[config.mk]
export PLATFORM = ihp-sg13g2
export DESIGN_NAME = lcd_write_ctrl
export DESIGN_NICKNAME = d
export VERILOG_FILES = /design/src/rtl/lcd_pkg.sv /design/src/rtl/lcd_delay_cnt.sv /design/src/rtl/lcd_write_ctrl.sv
export SDC_FILE = /design/constraint.sdc
export NUM_CORES = 1
export LEC_CHECK = 0
export BUFFER_PORTS_ARGS = -buffer_cell sg13g2_buf_1
export CAP_MARGIN = 5
export CORE_ASPECT_RATIO = 1.1
export CORE_MARGIN = 20
export CORE_UTILIZATION = 45
export CTS_BUF_LIST = sg13g2_buf_16
export DETAILED_ROUTE_END_ITERATION = 10
export PLACE_DENSITY_LB_ADDON = 0.2
export SLEW_MARGIN = 20
export SYNTH_ARGS = -nofsm -noshare
export SYNTH_HDL_FRONTEND = slang
export SYNTH_HIERARCHICAL = 1
export SYNTH_SLANG_ARGS = --single-unit
[constraint.sdc]
create_clock -name clk -period 3.8 [get_ports clk]
set_clock_uncertainty 0.05 [all_clocks]
set_input_delay 0.76 -clock clk [delete_from_list [all_inputs] [get_ports clk]]
set_output_delay 0.76 -clock clk [all_outputs]
set_load 0.1 [all_outputs]
[src/rtl/lcd_pkg.sv]
// Shared types and constants for the HD44780 4-bit write engine.
// Default timings assume a 50 MHz clk.
package lcd_pkg;

  typedef enum logic [3:0] {
    ST_IDLE      = 4'd0,
    ST_SETUP_H   = 4'd1,
    ST_PULSE_H   = 4'd2,
    ST_HOLD_H    = 4'd3,
    ST_GAP       = 4'd4,
    ST_SETUP_L   = 4'd5,
    ST_PULSE_L   = 4'd6,
    ST_HOLD_L    = 4'd7,
    ST_WAIT_EXEC = 4'd8,
    ST_DONE      = 4'd9
  } lcd_state_e;

  localparam int T_SETUP_DEF = 2;
  localparam int T_PULSE_DEF = 12;
  localparam int T_HOLD_DEF  = 1;
  localparam int T_GAP_DEF   = 50;
  localparam int T_EXEC_DEF  = 2000;
  localparam int T_LONG_DEF  = 82000;
  localparam int CNT_W_DEF   = 17;

  localparam logic [7:0] LCD_CLEAR     = 8'h01;
  localparam logic [7:0] LCD_HOME      = 8'h02;
  localparam logic [7:0] LCD_FUNC_4BIT = 8'h28;
  localparam logic [7:0] LCD_ENTRY     = 8'h06;
  localparam logic [7:0] LCD_DISP_ON   = 8'h0C;

  // Clear (0x01) and home (0x02/0x03) are the only slow instructions.
  function automatic logic is_long_cmd(input logic [5:0] data_hi6,
                                       input logic       rs,
                                       input logic       nibble);
    return !rs && !nibble && (data_hi6 == 6'd0);
  endfunction

endpackage

[src/rtl/lcd_delay_cnt.sv]
// Loadable down-counter; expired marks the last cycle of a timed interval.
module lcd_delay_cnt #(
  parameter int CNT_W = 17
) (
  input  logic             clk,
  input  logic             rst,
  input  logic             load,
  input  logic [CNT_W-1:0] value,
  output logic             expired
);

  logic [CNT_W-1:0] cnt_q;

  always_ff @(posedge clk or posedge rst) begin
    if (rst) begin
      cnt_q <= '0;
    end else if (load) begin
      cnt_q <= value;
    end else if (cnt_q != '0) begin
      cnt_q <= cnt_q - CNT_W'(1);
    end
  end

  assign expired = (cnt_q == CNT_W'(1));

endmodule

[src/rtl/lcd_write_ctrl.sv]
// HD44780 4-bit write engine: sends a byte (or a lone high nibble), then waits
// out the controller execution time before pulsing wr_finish.
module lcd_write_ctrl
  import lcd_pkg::*;
#(
  parameter int T_SETUP = T_SETUP_DEF,
  parameter int T_PULSE = T_PULSE_DEF,
  parameter int T_HOLD  = T_HOLD_DEF,
  parameter int T_GAP   = T_GAP_DEF,
  parameter int T_EXEC  = T_EXEC_DEF,
  parameter int T_LONG  = T_LONG_DEF,
  parameter int CNT_W   = CNT_W_DEF
) (
  input  logic       clk,
  input  logic       rst,
  input  logic       wr_enable,
  input  logic [7:0] wr_data,
  input  logic       wr_rs,
  input  logic       wr_nibble,
  output logic       wr_finish,
  output logic       busy,
  output logic       lcd_e,
  output logic       lcd_rs,
  output logic       lcd_rw,
  output logic [3:0] lcd_db
);

  // state      | meaning
  // IDLE       | waiting for wr_enable; bus holds last value
  // SETUP_H    | high nibble on DB, E low
  // PULSE_H    | E high, high nibble
  // HOLD_H     | E low, high nibble still held
  // GAP        | inter-nibble spacing
  // SETUP_L    | low nibble on DB, E low
  // PULSE_L    | E high, low nibble
  // HOLD_L     | E low, low nibble still held
  // WAIT_EXEC  | LCD executing the command
  // DONE       | wr_finish pulse

  if (T_SETUP < 1 || T_PULSE < 1 || T_HOLD < 1 || T_GAP < 1 ||
      T_EXEC < 1 || T_LONG < 1) begin : g_bad_timing
    $error("lcd_write_ctrl: timing parameters must be at least 1");
  end
  if ((64'(1) << CNT_W) <= 64'(T_LONG)) begin : g_bad_cnt_w
    $error("lcd_write_ctrl: CNT_W too narrow for T_LONG");
  end

  lcd_state_e       state_q, state_d;
  logic [7:0]       data_q;
  logic             rs_q;
  logic             nib_q;
  logic             accept;
  logic             cnt_load;
  logic [CNT_W-1:0] cnt_value;
  logic             cnt_expired;
  logic [CNT_W-1:0] wait_len;

  assign accept   = (state_q == ST_IDLE) && wr_enable;
  assign wait_len = is_long_cmd(data_q[7:2], rs_q, nib_q) ? CNT_W'(T_LONG)
                                                          : CNT_W'(T_EXEC);

  lcd_delay_cnt #(
    .CNT_W (CNT_W)
  ) u_delay_cnt (
    .clk     (clk),
    .rst     (rst),
    .load    (cnt_load),
    .value   (cnt_value),
    .expired (cnt_expired)
  );

  always_ff @(posedge clk or posedge rst) begin
    if (rst) begin
      state_q <= ST_IDLE;
    end else begin
      state_q <= state_d;
    end
  end

  always_comb begin
    state_d   = state_q;
    cnt_load  = 1'b0;
    cnt_value = '0;
    case (state_q)
      ST_IDLE: begin
        if (wr_enable) begin
          state_d   = ST_SETUP_H;
          cnt_load  = 1'b1;
          cnt_value = CNT_W'(T_SETUP);
        end
      end
      ST_SETUP_H: begin
        if (cnt_expired) begin
          state_d   = ST_PULSE_H;
          cnt_load  = 1'b1;
          cnt_value = CNT_W'(T_PULSE);
        end
      end
      ST_PULSE_H: begin
        if (cnt_expired) begin
          state_d   = ST_HOLD_H;
          cnt_load  = 1'b1;
          cnt_value = CNT_W'(T_HOLD);
        end
      end
      ST_HOLD_H: begin
        if (cnt_expired) begin
          cnt_load = 1'b1;
          if (nib_q) begin
            state_d   = ST_WAIT_EXEC;
            cnt_value = wait_len;
          end else begin
            state_d   = ST_GAP;
            cnt_value = CNT_W'(T_GAP);
          end
        end
      end
      ST_GAP: begin
        if (cnt_expired) begin
          state_d   = ST_SETUP_L;
          cnt_load  = 1'b1;
          cnt_value = CNT_W'(T_SETUP);
        end
      end
      ST_SETUP_L: begin
        if (cnt_expired) begin
          state_d   = ST_PULSE_L;
          cnt_load  = 1'b1;
          cnt_value = CNT_W'(T_PULSE);
        end
      end
      ST_PULSE_L: begin
        if (cnt_expired) begin
          state_d   = ST_HOLD_L;
          cnt_load  = 1'b1;
          cnt_value = CNT_W'(T_HOLD);
        end
      end
      ST_HOLD_L: begin
        if (cnt_expired) begin
          state_d   = ST_WAIT_EXEC;
          cnt_load  = 1'b1;
          cnt_value = wait_len;
        end
      end
      ST_WAIT_EXEC: begin
        if (cnt_expired) begin
          state_d = ST_DONE;
        end
      end
      ST_DONE: begin
        state_d = ST_IDLE;
      end
      default: begin
        state_d = ST_IDLE;
      end
    endcase
  end

  always_ff @(posedge clk or posedge rst) begin
    if (rst) begin
      data_q <= 8'h00;
      rs_q   <= 1'b0;
      nib_q  <= 1'b0;
    end else if (accept) begin
      data_q <= wr_data;
      rs_q   <= wr_rs;
      nib_q  <= wr_nibble;
    end
  end

  // Outputs are decoded from the next state and registered, so E is glitch-free
  // and each output lines up exactly with the state it belongs to.
  always_ff @(posedge clk or posedge rst) begin
    if (rst) begin
      wr_finish <= 1'b0;
      busy      <= 1'b0;
      lcd_e     <= 1'b0;
      lcd_rs    <= 1'b0;
      lcd_rw    <= 1'b0;
      lcd_db    <= 4'h0;
    end else begin
      wr_finish <= (state_d == ST_DONE);
      busy      <= (state_d != ST_IDLE);
      lcd_e     <= (state_d == ST_PULSE_H) || (state_d == ST_PULSE_L);
      lcd_rw    <= 1'b0;
      if (accept) begin
        lcd_db <= wr_data[7:4];
        lcd_rs <= wr_rs;
      end else if ((state_q == ST_GAP) && (state_d == ST_SETUP_L)) begin
        lcd_db <= data_q[3:0];
      end
    end
  end

endmodule

## Word-level counts from Yosys, hierarchy flattened

Index checks and enable logic that the tools add are counted.
Widths: inputs -> output; s select.

| word-level totals | value |
|---|---|
| bits in registers | 38 |
| latch bits | 0 |
| RAM bits | 0 |
| memory bits (read-only) | 0 |
| input port bits | 13 |
| output and inout port bits | 9 |
| logic and storage cells | 66 |
| memories | 0 |

| operators by class | value |
|---|---|
| $add $sub $neg | 1 |
| multipliers | 0 |
| div/mod/pow operators | 0 |
| $lt $le $gt $ge | 0 |
| equal/unequal tests | 13 |
| shift operators | 0 |
| mux-type cells | 27 |
| bitwise gates (word level) | 0 |
| reductions and logical operators | 16 |

Operators with widths:

| kind | number |
|---|---|
| $mux 17 | 6 |
| $pmux 17 s6 | 1 |
| $mux 4 | 13 |
| $pmux 4 s9 | 1 |
| $eq 4x3->1 const B | 6 |
| $eq 17x1->1 const B | 1 |
| $reduce_bool 17->1 | 1 |
| $sub 17x1->17 const B | 1 |
| $eq 4x2->1 const B | 3 |
| $eq 4x4->1 const B | 2 |
| $reduce_or 7->1 | 1 |
| $logic_not 6->1 | 1 |
| $eq 4x1->1 const B | 1 |
| $logic_and 1x1->1 | 4 |
| $logic_not 4->1 | 1 |
| $mux 2 | 2 |
| $reduce_bool 2->1 | 2 |
| $reduce_bool 4->1 | 1 |
| $reduce_or 2->1 | 2 |
| $mux 1 | 3 |
| $logic_not 1->1 | 2 |
| $pmux 1 s2 | 1 |
| $logic_or 1x1->1 | 1 |

## Depth between registers and ports, before layout

Gate-level depths: netlist of run 1.

| logic depth | value |
|---|---|
| word-level depth | 8 |
| gate-level depth with buffers | 12 |
| gate-level depth less buffers | 9 |

## Cells and area by module

Netlist of run 1, hierarchy kept.

By module, submodules not included:

| module | instances | cells an instance | area each (sq um) | sequential area each (sq um) |
|---|---|---|---|---|
| lcd_delay_cnt | 1 | 130 | 1,908.5 | 832.8 |
| lcd_write_ctrl | 1 | 95 | 1,906.9 | 1,028.8 |

## Least setup slack after synthesis of run 1

Ideal clock, no wire load.

| timing path | value |
|---|---|
| path kind | register to register |
| start | register u_delay_cnt.cnt_q[10] |
| end | register u_delay_cnt.cnt_q[9] |
| setup time | 0.138 ns |
| data arrival time | 1.587 ns |
| data required time | 3.612 ns |
| setup slack | 2.025 ns |
| stages on the path, launching flop included | 12 |
| path buffers | 3 |
| period minus slack after synthesis | 1.775 ns |
| cell sequence | dfrbpq_1 > nor4_1 > nand2_1 > nor3_1 > buf_2 > nand2b_1 > a21oi_1 > buf_1 > inv_1 > buf_1 > and2_1 > a221oi_1 |

| between the ends | value |
|---|---|
| cells in the longest elaborated chain, start to end | 4 |
| elaborated cells on any way between the ends | 9 |
| those cells by class | 1 x eq/ne; 6 x mux; 2 x reduce/logical |

RTL lines:

| what | line | RTL |
|---|---|---|
| start, declared | lcd_delay_cnt.sv:12 | `logic [CNT_W-1:0] cnt_q;` |
| start signal, assigned | lcd_delay_cnt.sv:18 | `cnt_q <= value;` |
| start signal, assigned | lcd_delay_cnt.sv:20 | `cnt_q <= cnt_q - CNT_W'(1);` |
| $eq 17x1->1 (*) | lcd_delay_cnt.sv:24 | `assign expired = (cnt_q == CNT_W'(1));` |
| named net cnt_expired | lcd_write_ctrl.sv:55 | `logic cnt_expired;` |
| $mux 1 (*) | - |  |
| $pmux 1 s2 (*) | lcd_write_ctrl.sv:84 | `case (state_q)` |
| named net cnt_load | lcd_write_ctrl.sv:53 | `logic cnt_load;` |
| $mux 17 or $reduce_bool 2->1 (tied branches) | - |  |

The timed path passes the listed nets; every way through them passes the cells marked *.
A chain may end at the register's enable or synchronous reset.

## Final worst setup path of run 1

| timing path | value |
|---|---|
| start | register u_delay_cnt.cnt_q[10] |
| end | register u_delay_cnt.cnt_q[12] |

Same word-level chain as after synthesis.

==> flow_summary.yaml, run 1 <==
floorplan:
  die_y_um: 136.6
  die_area_sq_um: 17450
  core_area_sq_um: 7925
  rows: 24
  ios: 22
  taps: 0
  die_x_um: 127.8
  start_util: 0.4815
logic_synthesis:
  synth_top_area_share: 0.4879
  yosys-top-cells-area: "dfrbpq_1, mux2_1, a21oi_1"
  ys_types: 33
  syn_area_sq_um: 3816
  seq_area_frac_synth: 0.4879
  synth_top_cell_by_area: "dfrbpq_1"
  synthFlopType: "dfrbpq_1"
  synth_seq_cells: 38
  synthCells: 225
  yosysWarnings: 4
  avgSynthCellArea_sq_um: 16.96
  yosysMostFrequentCell: "dfrbpq_1"
  yosys-top-cells-count: "dfrbpq_1, mux2_1, inv_1"
power:
  leakage_nw: 246.1
  power.density_nw_per_um2: 235.0
  vdd_drop_max_v: 0.002956
grt:
  antenna_found_initial: 0
  grt_pass1_vias: 1742
  gr-total-overflow: 0
  track_usage: 0.05404
  metal4_usage: 0
  use_metal3: 0.08076
  grt_max_degree: 9
  metal2_usage: 0.1434
  grt_pass1_wl_um: 10270
  top_usage_layer: "Metal2"
worst_setup_path:
  crit_path_start: "u_delay_cnt/cnt_q[10]$_DFFE_PP0P_"
  critPathMaxFanout: 7
  crit_arrival_ns: 2.17
  endpoint_kind: "flop"
  setup.worst_path.class: "reg -> reg"
  slowest_delay_ns: 0.31
  crit_chain: "nor4_1, nand2_1, nor3_1, nand2b_1, a21oi_1, inv_1, buf_1, nand3_1, nor2_2, nor4_1"
  crit_slowest_cell: "nor4_1"
  start_kind: "flop"
  crit_required_ns: 3.76
  crit_top_cell: "nor4_1"
  r2r_start: "u_delay_cnt/cnt_q[10]$_DFFE_PP0P_"
finish:
  n_antenna_cell: 0
  area_delta_synth_final_pct: 14.41
  final_cell_area_sq_um: 4365
  drive_gt1_frac: 0.05323
  nNetsFinal: 276
timing:
  max_slew_margin: 0.8298
  period_share: 0.5805
  period_minus_slack_ns: 2.206
  setup_viol: 0
  fin_tns_setup_ns: 0
  final_hold_viol_count: 0
  fmax_mhz: 453.3
  rsz0062_at_grt: "false"
  slew_viol_final: 0
  drv_fanout: 0
  max_slew.worst_pin.slew_ns: 0.4269
detailed_routing:
  drc: 0
  drt_iter0_markers: 111
  ant_nets: 0
  wirelength_um: 6335
  wl_per_cell_um: 24.09
  vias: 1691
  viasPerCell: 6.430
  detail_route.first_pass.iterations: 4
cts:
  cts_resized: 0
  h-tree-depth: 3
  clock_sinks: 38
  cts-root-buf: "buf_16"
  tritoncts: "built"
  postCtsHoldBufs: 0
  clk_pin_slew_ns: 0.02
  cts_setup_buffers: 0
  numCtsBuffers: 9
  cts_buffer_depth: 2
  clk_latency_ns: 0.16
place:
  port_buffers: 20
  dp_hpwl_um: 4888
  place_area_sq_um: 3946
  place_congestion: 0.4955
worst_hold_path:
  worstHoldStart: "state_q[3]$_DFF_PP0_"
  hold_path_class: "reg -> reg"
flow_run:
  cap_viol_max_count: 0
status:
  status: "complete, no violations"
[report_power, final]
part | internal (mW) | switching (mW)
sequential | 0.531 | 0.00131
clock | 0.345 | 0.133
combinational | 0.00490 | 0.0113
[worst max-delay path: cells and delay by family (launching register included)]
kind	cells	cell delay (ns)
buffers and inverters	2	0.34
flip-flops	1	0.22
AO/OA/AOI/OAI	1	0.17
AND/OR/NAND/NOR	7	1.29
[worst paths after layout]
path                                                          end  slack (ns)  cells past startpoint
worst max-delay path            u_delay_cnt/cnt_q[12]$_DFFE_PP0P_        1.59                     10
worst min-delay path                         state_q[3]$_DFF_PP0_        0.26                      1
worst max register to register  u_delay_cnt/cnt_q[12]$_DFFE_PP0P_        1.59                     10
worst min register to register               state_q[3]$_DFF_PP0_        0.26                      1
max in group asynchronous                         lcd_e$_DFF_PP0_        2.50                      3
min in group asynchronous        u_delay_cnt/cnt_q[3]$_DFFE_PP0P_        0.85                      2
[sequential cells by signal (all words and copies together), names as in the netlist]
name and cells:
data_q 8, wr_finish 1, lcd_rs 1, busy 1, state_q 4, lcd_db 4, u_delay_cnt/cnt_q 17, nib_q 1
lcd_e 1
[logic make-up (layout without fill, tap and decap cells)]
kind of cell,after synthesis,count (layout),share of synthesized area
multiplexers,23,23,0.1094
AND/OR/NAND/NOR,94,94,0.2368
flip-flops,38,38,0.4879
AO/OA/AOI/OAI,39,39,0.09837
other,1,5,0.001902
buffers and inverters,30,64,0.06563
[per-stage QoR]
step                      instances  setup WS [ns]  power, mW    util  hold slack (ns)
after floorplan                 229          2.025     0.5451       -           0.2340
after global placement          252          1.779     0.5514  0.4979           0.2494
after detailed placement        252          1.632     0.5516  0.4979           0.2566
after CTS                       263          1.610      1.031  0.5508           0.2624
after global routing            263          1.340      1.051  0.5508           0.2695
final                           263          1.594      1.026  0.5508           0.2594
[final cells by class]
type,count,area (sq um)
multi-input cells,156,1696
repair buffers,35,254.0
tie cells,5,36.29
flip-flops and latches,38,1862
inverters,18,97.98
clock buffers,9,408.2
clock inverters,2,10.89
fillers,442,3560
[routing by layer]
layer	part of all wire	wire length [um]
Metal4	0.021	134
Metal2	0.55	3475
Metal3	0.43	2725
Metal5	0	0
[cell usage in the layout, fill, tap and decap left out, drive strengths merged, types with 9 or more instances in the layout]
master	count
nand2	15
a21oi	16
and2	9
o21ai	14
nor2	18
inv	20
buf	44
nor3	12
nor4	11
dfrbpq	38
mux2	23
Power figures use the tool's default switching activity.
==> run 2: changes to the inputs <==
ABC_AREA = 1   (was not set)
clock period = 2.1 ns   (was 3.8 ns; I/O delays follow)
==> flow_summary.yaml, run 2 <==
cts:
  cts_resized: 0
  cts-root-buf: "buf_16"
  cts_setup_buffers: 0
  postCtsHoldBufs: 0
  clock_sinks: 38
  tritoncts: "built"
  clk_latency_ns: 0.16
  clk_pin_slew_ns: 0.02
  numCtsBuffers: 9
  h-tree-depth: 3
  cts_buffer_depth: 2
detailed_routing:
  dr_wl_metal4_um: 57
  drc: 0
  wirelength_um: 6050
  wl_per_cell_um: 20.30
  dr.max_layer_used: "Metal5"
  wl_metal2_um: 3448
  detail_route.first_pass.iterations: 4
  vias: 1680
  drt_iter0_markers: 81
  wl_metal3_um: 2536
  viasPerCell: 5.638
  ant_nets: 0
worst_setup_path:
  critPathMaxFanout: 8
  setup.worst_path.class: "reg -> reg"
  crit_arrival_ns: 1.82
  crit_required_ns: 2.08
  slowest_delay_ns: 0.29
  start_kind: "flop"
  crit_top_cell: "nand2_1"
  crit_slowest_cell: "o21ai_1"
  endpoint_kind: "flop"
  crit_chain: "nor2_1, nand2_1, nor3_1, nand2_1, nor3_1, nand2_1, o21ai_1, nor3_1, nand2_1, nor2b_2, buf_1, a21oi_1"
place:
  port_buffers: 20
  place_congestion: 0.4969
  numPlacedInstances: 287
  dp_hpwl_um: 4644
finish:
  stdcell_count: 298
  mostFrequentLayoutCell: "nand2_1"
  multi_input_comb_area_sq_um: 1593
  drive_gt1_frac: 0.07718
  area_delta_synth_final_pct: 15.36
  regArea_sq_um: 1862
  regMostFlops: "u_delay_cnt/cnt_q"
  n_fill_cell: 452
  top_regs: "u_delay_cnt/cnt_q: 17 flops, data_q: 8 flops"
  layout_common_cells: "nand2_1, dfrbpq_1, buf_1"
  n_antenna_cell: 0
  largest_register_ff_count: 17
  nNetsFinal: 311
logic_synthesis:
  yosys-top-cells-area: "dfrbpq_1, nand2_1, nor2_1"
  syn_area_sq_um: 3732
  seq_area_frac_synth: 0.4988
  yosysWarnings: 4
  synth_seq_cells: 38
  synth_top_area_share: 0.4988
  ys_types: 26
  synthFlopType: "dfrbpq_1"
  avgSynthCellArea_sq_um: 14.47
  yosys-top-cells-count: "nand2_1, dfrbpq_1, nor2_1"
  synthCells: 258
  yosysMostFrequentCell: "nand2_1"
  synth_top_cell_by_area: "dfrbpq_1"
grt:
  gr-total-overflow: 0
  track_usage: 0.05288
  grt_pass1_wl_um: 9856
  antenna_found_initial: 0
  grt_pass1_vias: 1652
  grt_max_degree: 9
timing:
  period_minus_slack_ns: 1.839
  max_slew_margin: 0.8324
  final_hold_viol_count: 0
  slew_viol_final: 0
  fmax_mhz: 543.9
  rsz0062_at_grt: "false"
  period_share: 0.8756
  fin_hold_ws_ns: 0.2440
  max_slew.worst_pin.slew_ns: 0.4203
  fin_tns_setup_ns: 0
  setup_viol: 0
  drv_fanout: 0
power:
  clockPowerShare: 0.308
  p_int_mw: 2.118
  power_frac_seq: 0.504
  p_switching_mw: 0.6714
  p_sw_frac: 0.2407
  power.density_nw_per_um2: 647.9
  vdd_drop_max_v: 0.005787
  comb_power_share: 0.187
  leakage_nw: 243.2
worst_hold_path:
  hold_path_class: "reg -> reg"
floorplan:
  start_util: 0.4762
  die_y_um: 135.5
  taps: 0
  core_area_sq_um: 7838
  die_x_um: 126.8
  ios: 22
  die_area_sq_um: 17190
  rows: 24
status:
  status: "complete, no violations"
flow_run:
  cap_viol_max_count: 0
-- run 2: cell types whose count changed after synthesis, sizes merged, moves of 7 or more --
cell   before  now
a22oi       7    0
and2        9    2
inv        18   28
mux2       23    5
nand2      15   66
nand3       4   13
nor2       18   37
nor4       11    1
-- run 2: final cells by class --
type / instances / share of cell area
flip-flops and latches: 38 / 0.4324
multi-input cells: 183 / 0.3700
clock buffers: 9 / 0.09482
repair buffers: 33 / 0.05563
inverters: 28 / 0.03624
tie cells: 5 / 0.008428
clock inverters: 2 / 0.002528
-- run 2: routing by layer --
metal / GRT usage / up-vias
Metal2: 0.1396 / 736
Metal3: 0.07983 / 20
Metal1: - / 922
Metal4: 0 / 2
Metal5: 0 / -
-- run 2: worst paths after layout --
path | start | endpoint | slack (ns) | cells after the start
max | u_delay_cnt/cnt_q[10]$_DFFE_PP0P_ | u_delay_cnt/cnt_q[5]$_DFFE_PP0P_ | 0.26 | 12
min in group asynchronous | rst | u_delay_cnt/cnt_q[14]$_DFFE_PP0P_ | 0.44 | 2
min | u_delay_cnt/cnt_q[11]$_DFFE_PP0P_ | u_delay_cnt/cnt_q[11]$_DFFE_PP0P_ | 0.24 | 2
min reg2reg | u_delay_cnt/cnt_q[11]$_DFFE_PP0P_ | u_delay_cnt/cnt_q[11]$_DFFE_PP0P_ | 0.24 | 2
max reg2reg | u_delay_cnt/cnt_q[10]$_DFFE_PP0P_ | u_delay_cnt/cnt_q[5]$_DFFE_PP0P_ | 0.26 | 12
max in group asynchronous | rst | lcd_db[3]$_DFFE_PP0P_ | 1.15 | 3
-- run 2: through the flow --
step / worst slack (ns) / util / power (mW) / cell area, sq um
finish: 0.2613 / 0.5493 / 2.790 / 4306
global route: 0.06972 / 0.5493 / 2.904 / 4306
CTS: 0.2647 / 0.5493 / 2.812 / 4306
detailed placement: 0.2684 / 0.4958 / 1.937 / 3886
global placement: 0.3620 / 0.4958 / 1.927 / 3886
floorplan: 0.4430 / - / 1.827 / 3761
-- run 2: worst max-delay path, delay by kind of cell, from the launching register on --
family	cells	cell delay [ns]
AND/OR/NAND/NOR	9	0.95
buffers and inverters	1	0.15
flip-flops	1	0.18
AO/OA/AOI/OAI	2	0.38
-- run 2: power by group through the flow --
| stage | sequential (mW) | clock, mW | combinational (mW) |
|---|---|---|---|
| 3_5_place_dp | 1.41 | 0 | 0.523 |
| 4_1_cts | 1.41 | 0.874 | 0.529 |
| 5_1_grt | 1.42 | 0.904 | 0.575 |
| 3_3_place_gp | 1.41 | 0 | 0.518 |
| 2_1_floorplan | 1.51 | 0 | 0.313 |
| 6_report | 1.41 | 0.860 | 0.523 |
-- run 2: kinds of logic (layout without fill, tap and decap cells) --
group / count (synthesis) / count (layout) / synth area share
simple gates: 144 / 144 / 0.3160
xor+xnor: 2 / 2 / 0.007778
buf+inv: 36 / 72 / 0.07244
compound gates: 32 / 32 / 0.07876
mux: 5 / 5 / 0.02431
flops: 38 / 38 / 0.4988
other cells: 1 / 5 / 0.001945
==> run 3: changes to the inputs <==
CELL_PAD_IN_SITES_DETAIL_PLACEMENT = 0   (was not set)
CELL_PAD_IN_SITES_GLOBAL_PLACEMENT = 1   (was not set)
==> flow_summary.yaml, run 3 (same netlist as run 2, synthesis figures left out) <==
worst_setup_path:
  crit_chain: "nor2_1, nand2_1, nor3_1, nand2_1, nor3_1, nand2_1, o21ai_1, nor3_1, nand2_1, nor2b_2, buf_1, a21oi_1"
  crit_slowest_cell: "o21ai_1"
  rr_worst_depth: 12
  crit_required_ns: 2.08
  critPathMaxFanout: 8
  slowest_delay_ns: 0.28
  endpoint_kind: "flop"
  crit_top_cell: "nand2_1"
  r2r-end: "u_delay_cnt/cnt_q[3]$_DFFE_PP0P_"
  setup.worst_path.class: "reg -> reg"
  start_kind: "flop"
  crit_arrival_ns: 1.81
  r2r_start: "u_delay_cnt/cnt_q[10]$_DFFE_PP0P_"
  reg2reg_slack_ns: 0.27
timing:
  fmax_mhz: 546.5
  period_share: 0.8714
  rsz0062_at_grt: "false"
  max_slew.worst_pin.slew_ns: 0.4202
  period_minus_slack_ns: 1.830
  drv_fanout: 0
  final_hold_viol_count: 0
  max_slew_margin: 0.8324
  slew_viol_final: 0
  setup_viol: 0
  fin_tns_setup_ns: 0
finish:
  area_delta_synth_final_pct: 15.41
  nNetsFinal: 311
  n_antenna_cell: 0
  top_regs: "u_delay_cnt/cnt_q: 17 flops, data_q: 8 flops"
  final_core_util: 0.5495
  mostFrequentLayoutCell: "nand2_1"
  regMostFlops: "u_delay_cnt/cnt_q"
  largest_register_ff_count: 17
  drive_gt1_frac: 0.08054
  layout_common_cells: "nand2_1, dfrbpq_1, buf_1"
detailed_routing:
  detail_route.first_pass.iterations: 4
  ant_nets: 0
  viasPerCell: 5.641
  drc: 0
  wl_per_cell_um: 20.98
  vias: 1681
  wirelength_um: 6252
  drt_iter0_markers: 82
floorplan:
  die_area_sq_um: 17190
  core_area_sq_um: 7838
  die_x_um: 126.8
  start_util: 0.4762
  ios: 22
  rows: 24
  die_y_um: 135.5
  taps: 0
grt:
  grt_pass1_wl_um: 10330
  gr-total-overflow: 0
  grt_pass1_vias: 1749
  antenna_found_initial: 0
  grt_max_degree: 9
  track_usage: 0.05510
cts:
  cts_setup_buffers: 0
  clock_sinks: 38
  cts_resized: 0
  tritoncts: "built"
  cts_buffer_depth: 2
  clk_latency_ns: 0.16
  h-tree-depth: 3
  clk_pin_slew_ns: 0.02
  numCtsBuffers: 9
  postCtsHoldBufs: 0
  cts-root-buf: "buf_16"
power:
  power.density_nw_per_um2: 650.7
  leakage_nw: 240.1
  vdd_drop_max_v: 0.008587
worst_hold_path:
  worstHoldStart: "u_delay_cnt/cnt_q[11]$_DFFE_PP0P_"
  worst_hold_path.num_cells: 2
  hold_path_class: "reg -> reg"
  hold_end: "u_delay_cnt/cnt_q[11]$_DFFE_PP0P_"
place:
  port_buffers: 20
  place_congestion: 0.4930
  dp_hpwl_um: 4761
flow_run:
  cap_viol_max_count: 0
status:
  status: "complete, no violations"
-- run 3: changes by cell type in the layout (fill, tap and decap cells not counted) --
cell   previous run  this run
buf_1            33        32
buf_2             0         1
-- run 3: critical path: cells and delay by family, from the launching register on --
family	cells	cell delay (ns)
flip-flops	1	0.18
AO/OA/AOI/OAI	2	0.37
buffers and inverters	1	0.15
AND/OR/NAND/NOR	9	0.96
-- run 3: worst max path at each step --
stage / from / slack (ns) / end
global route: u_delay_cnt/cnt_q[10]$_DFFE_PP0P_ / 0.03 / u_delay_cnt/cnt_q[1]$_DFFE_PP0P_
detailed placement: u_delay_cnt/cnt_q[10]$_DFFE_PP0P_ / 0.26 / u_delay_cnt/cnt_q[4]$_DFFE_PP0P_
floorplan: u_delay_cnt/cnt_q[10]$_DFFE_PP0P_ / 0.44 / u_delay_cnt/cnt_q[14]$_DFFE_PP0P_
global placement: u_delay_cnt/cnt_q[10]$_DFFE_PP0P_ / 0.35 / u_delay_cnt/cnt_q[6]$_DFFE_PP0P_
finish: u_delay_cnt/cnt_q[10]$_DFFE_PP0P_ / 0.27 / u_delay_cnt/cnt_q[3]$_DFFE_PP0P_
CTS: u_delay_cnt/cnt_q[10]$_DFFE_PP0P_ / 0.25 / u_delay_cnt/cnt_q[3]$_DFFE_PP0P_
-- run 3: final cells by class --
class,instances,area [sq um]
multi-input cells,183,1593
repair buffers,33,241.3
inverters,28,156.0
fillers,463,3531
clock buffers,9,408.2
tie cells,5,36.29
clock inverters,2,10.89
flip-flops and latches,38,1862
-- run 3: metrics by stage --
step / area (sq um) / hold slack, ns / power [mW] / setup slack [ns] / instances
finish: 4307 / 0.2355 / 2.803 / 0.2701 / 298
CTS: 4307 / 0.2395 / 2.822 / 0.2461 / 298
global route: 4307 / 0.2592 / 2.924 / 0.03314 / 298
global placement: 3888 / 0.2305 / 1.938 / 0.3472 / 287
detailed placement: 3888 / 0.2324 / 1.942 / 0.2606 / 287
floorplan: 3761 / 0.2158 / 1.827 / 0.4430 / 262
-- run 3: report_power, final --
part	internal, mW	total [mW]	switching (mW)
clock network	0.624	0.869	0.245
logic	0.187	0.524	0.336
registers	1.31	1.41	0.103
total	2.12	2.80	0.684
-- run 3: routing by layer --
metal | vias up | wire length [um] | global-route usage
Metal5 | - | 0 | 0
Metal4 | 0 | 125 | 0
Metal3 | 19 | 2634 | 0.07774
Metal2 | 738 | 3493 | 0.1527
Metal1 | 924 | - | -
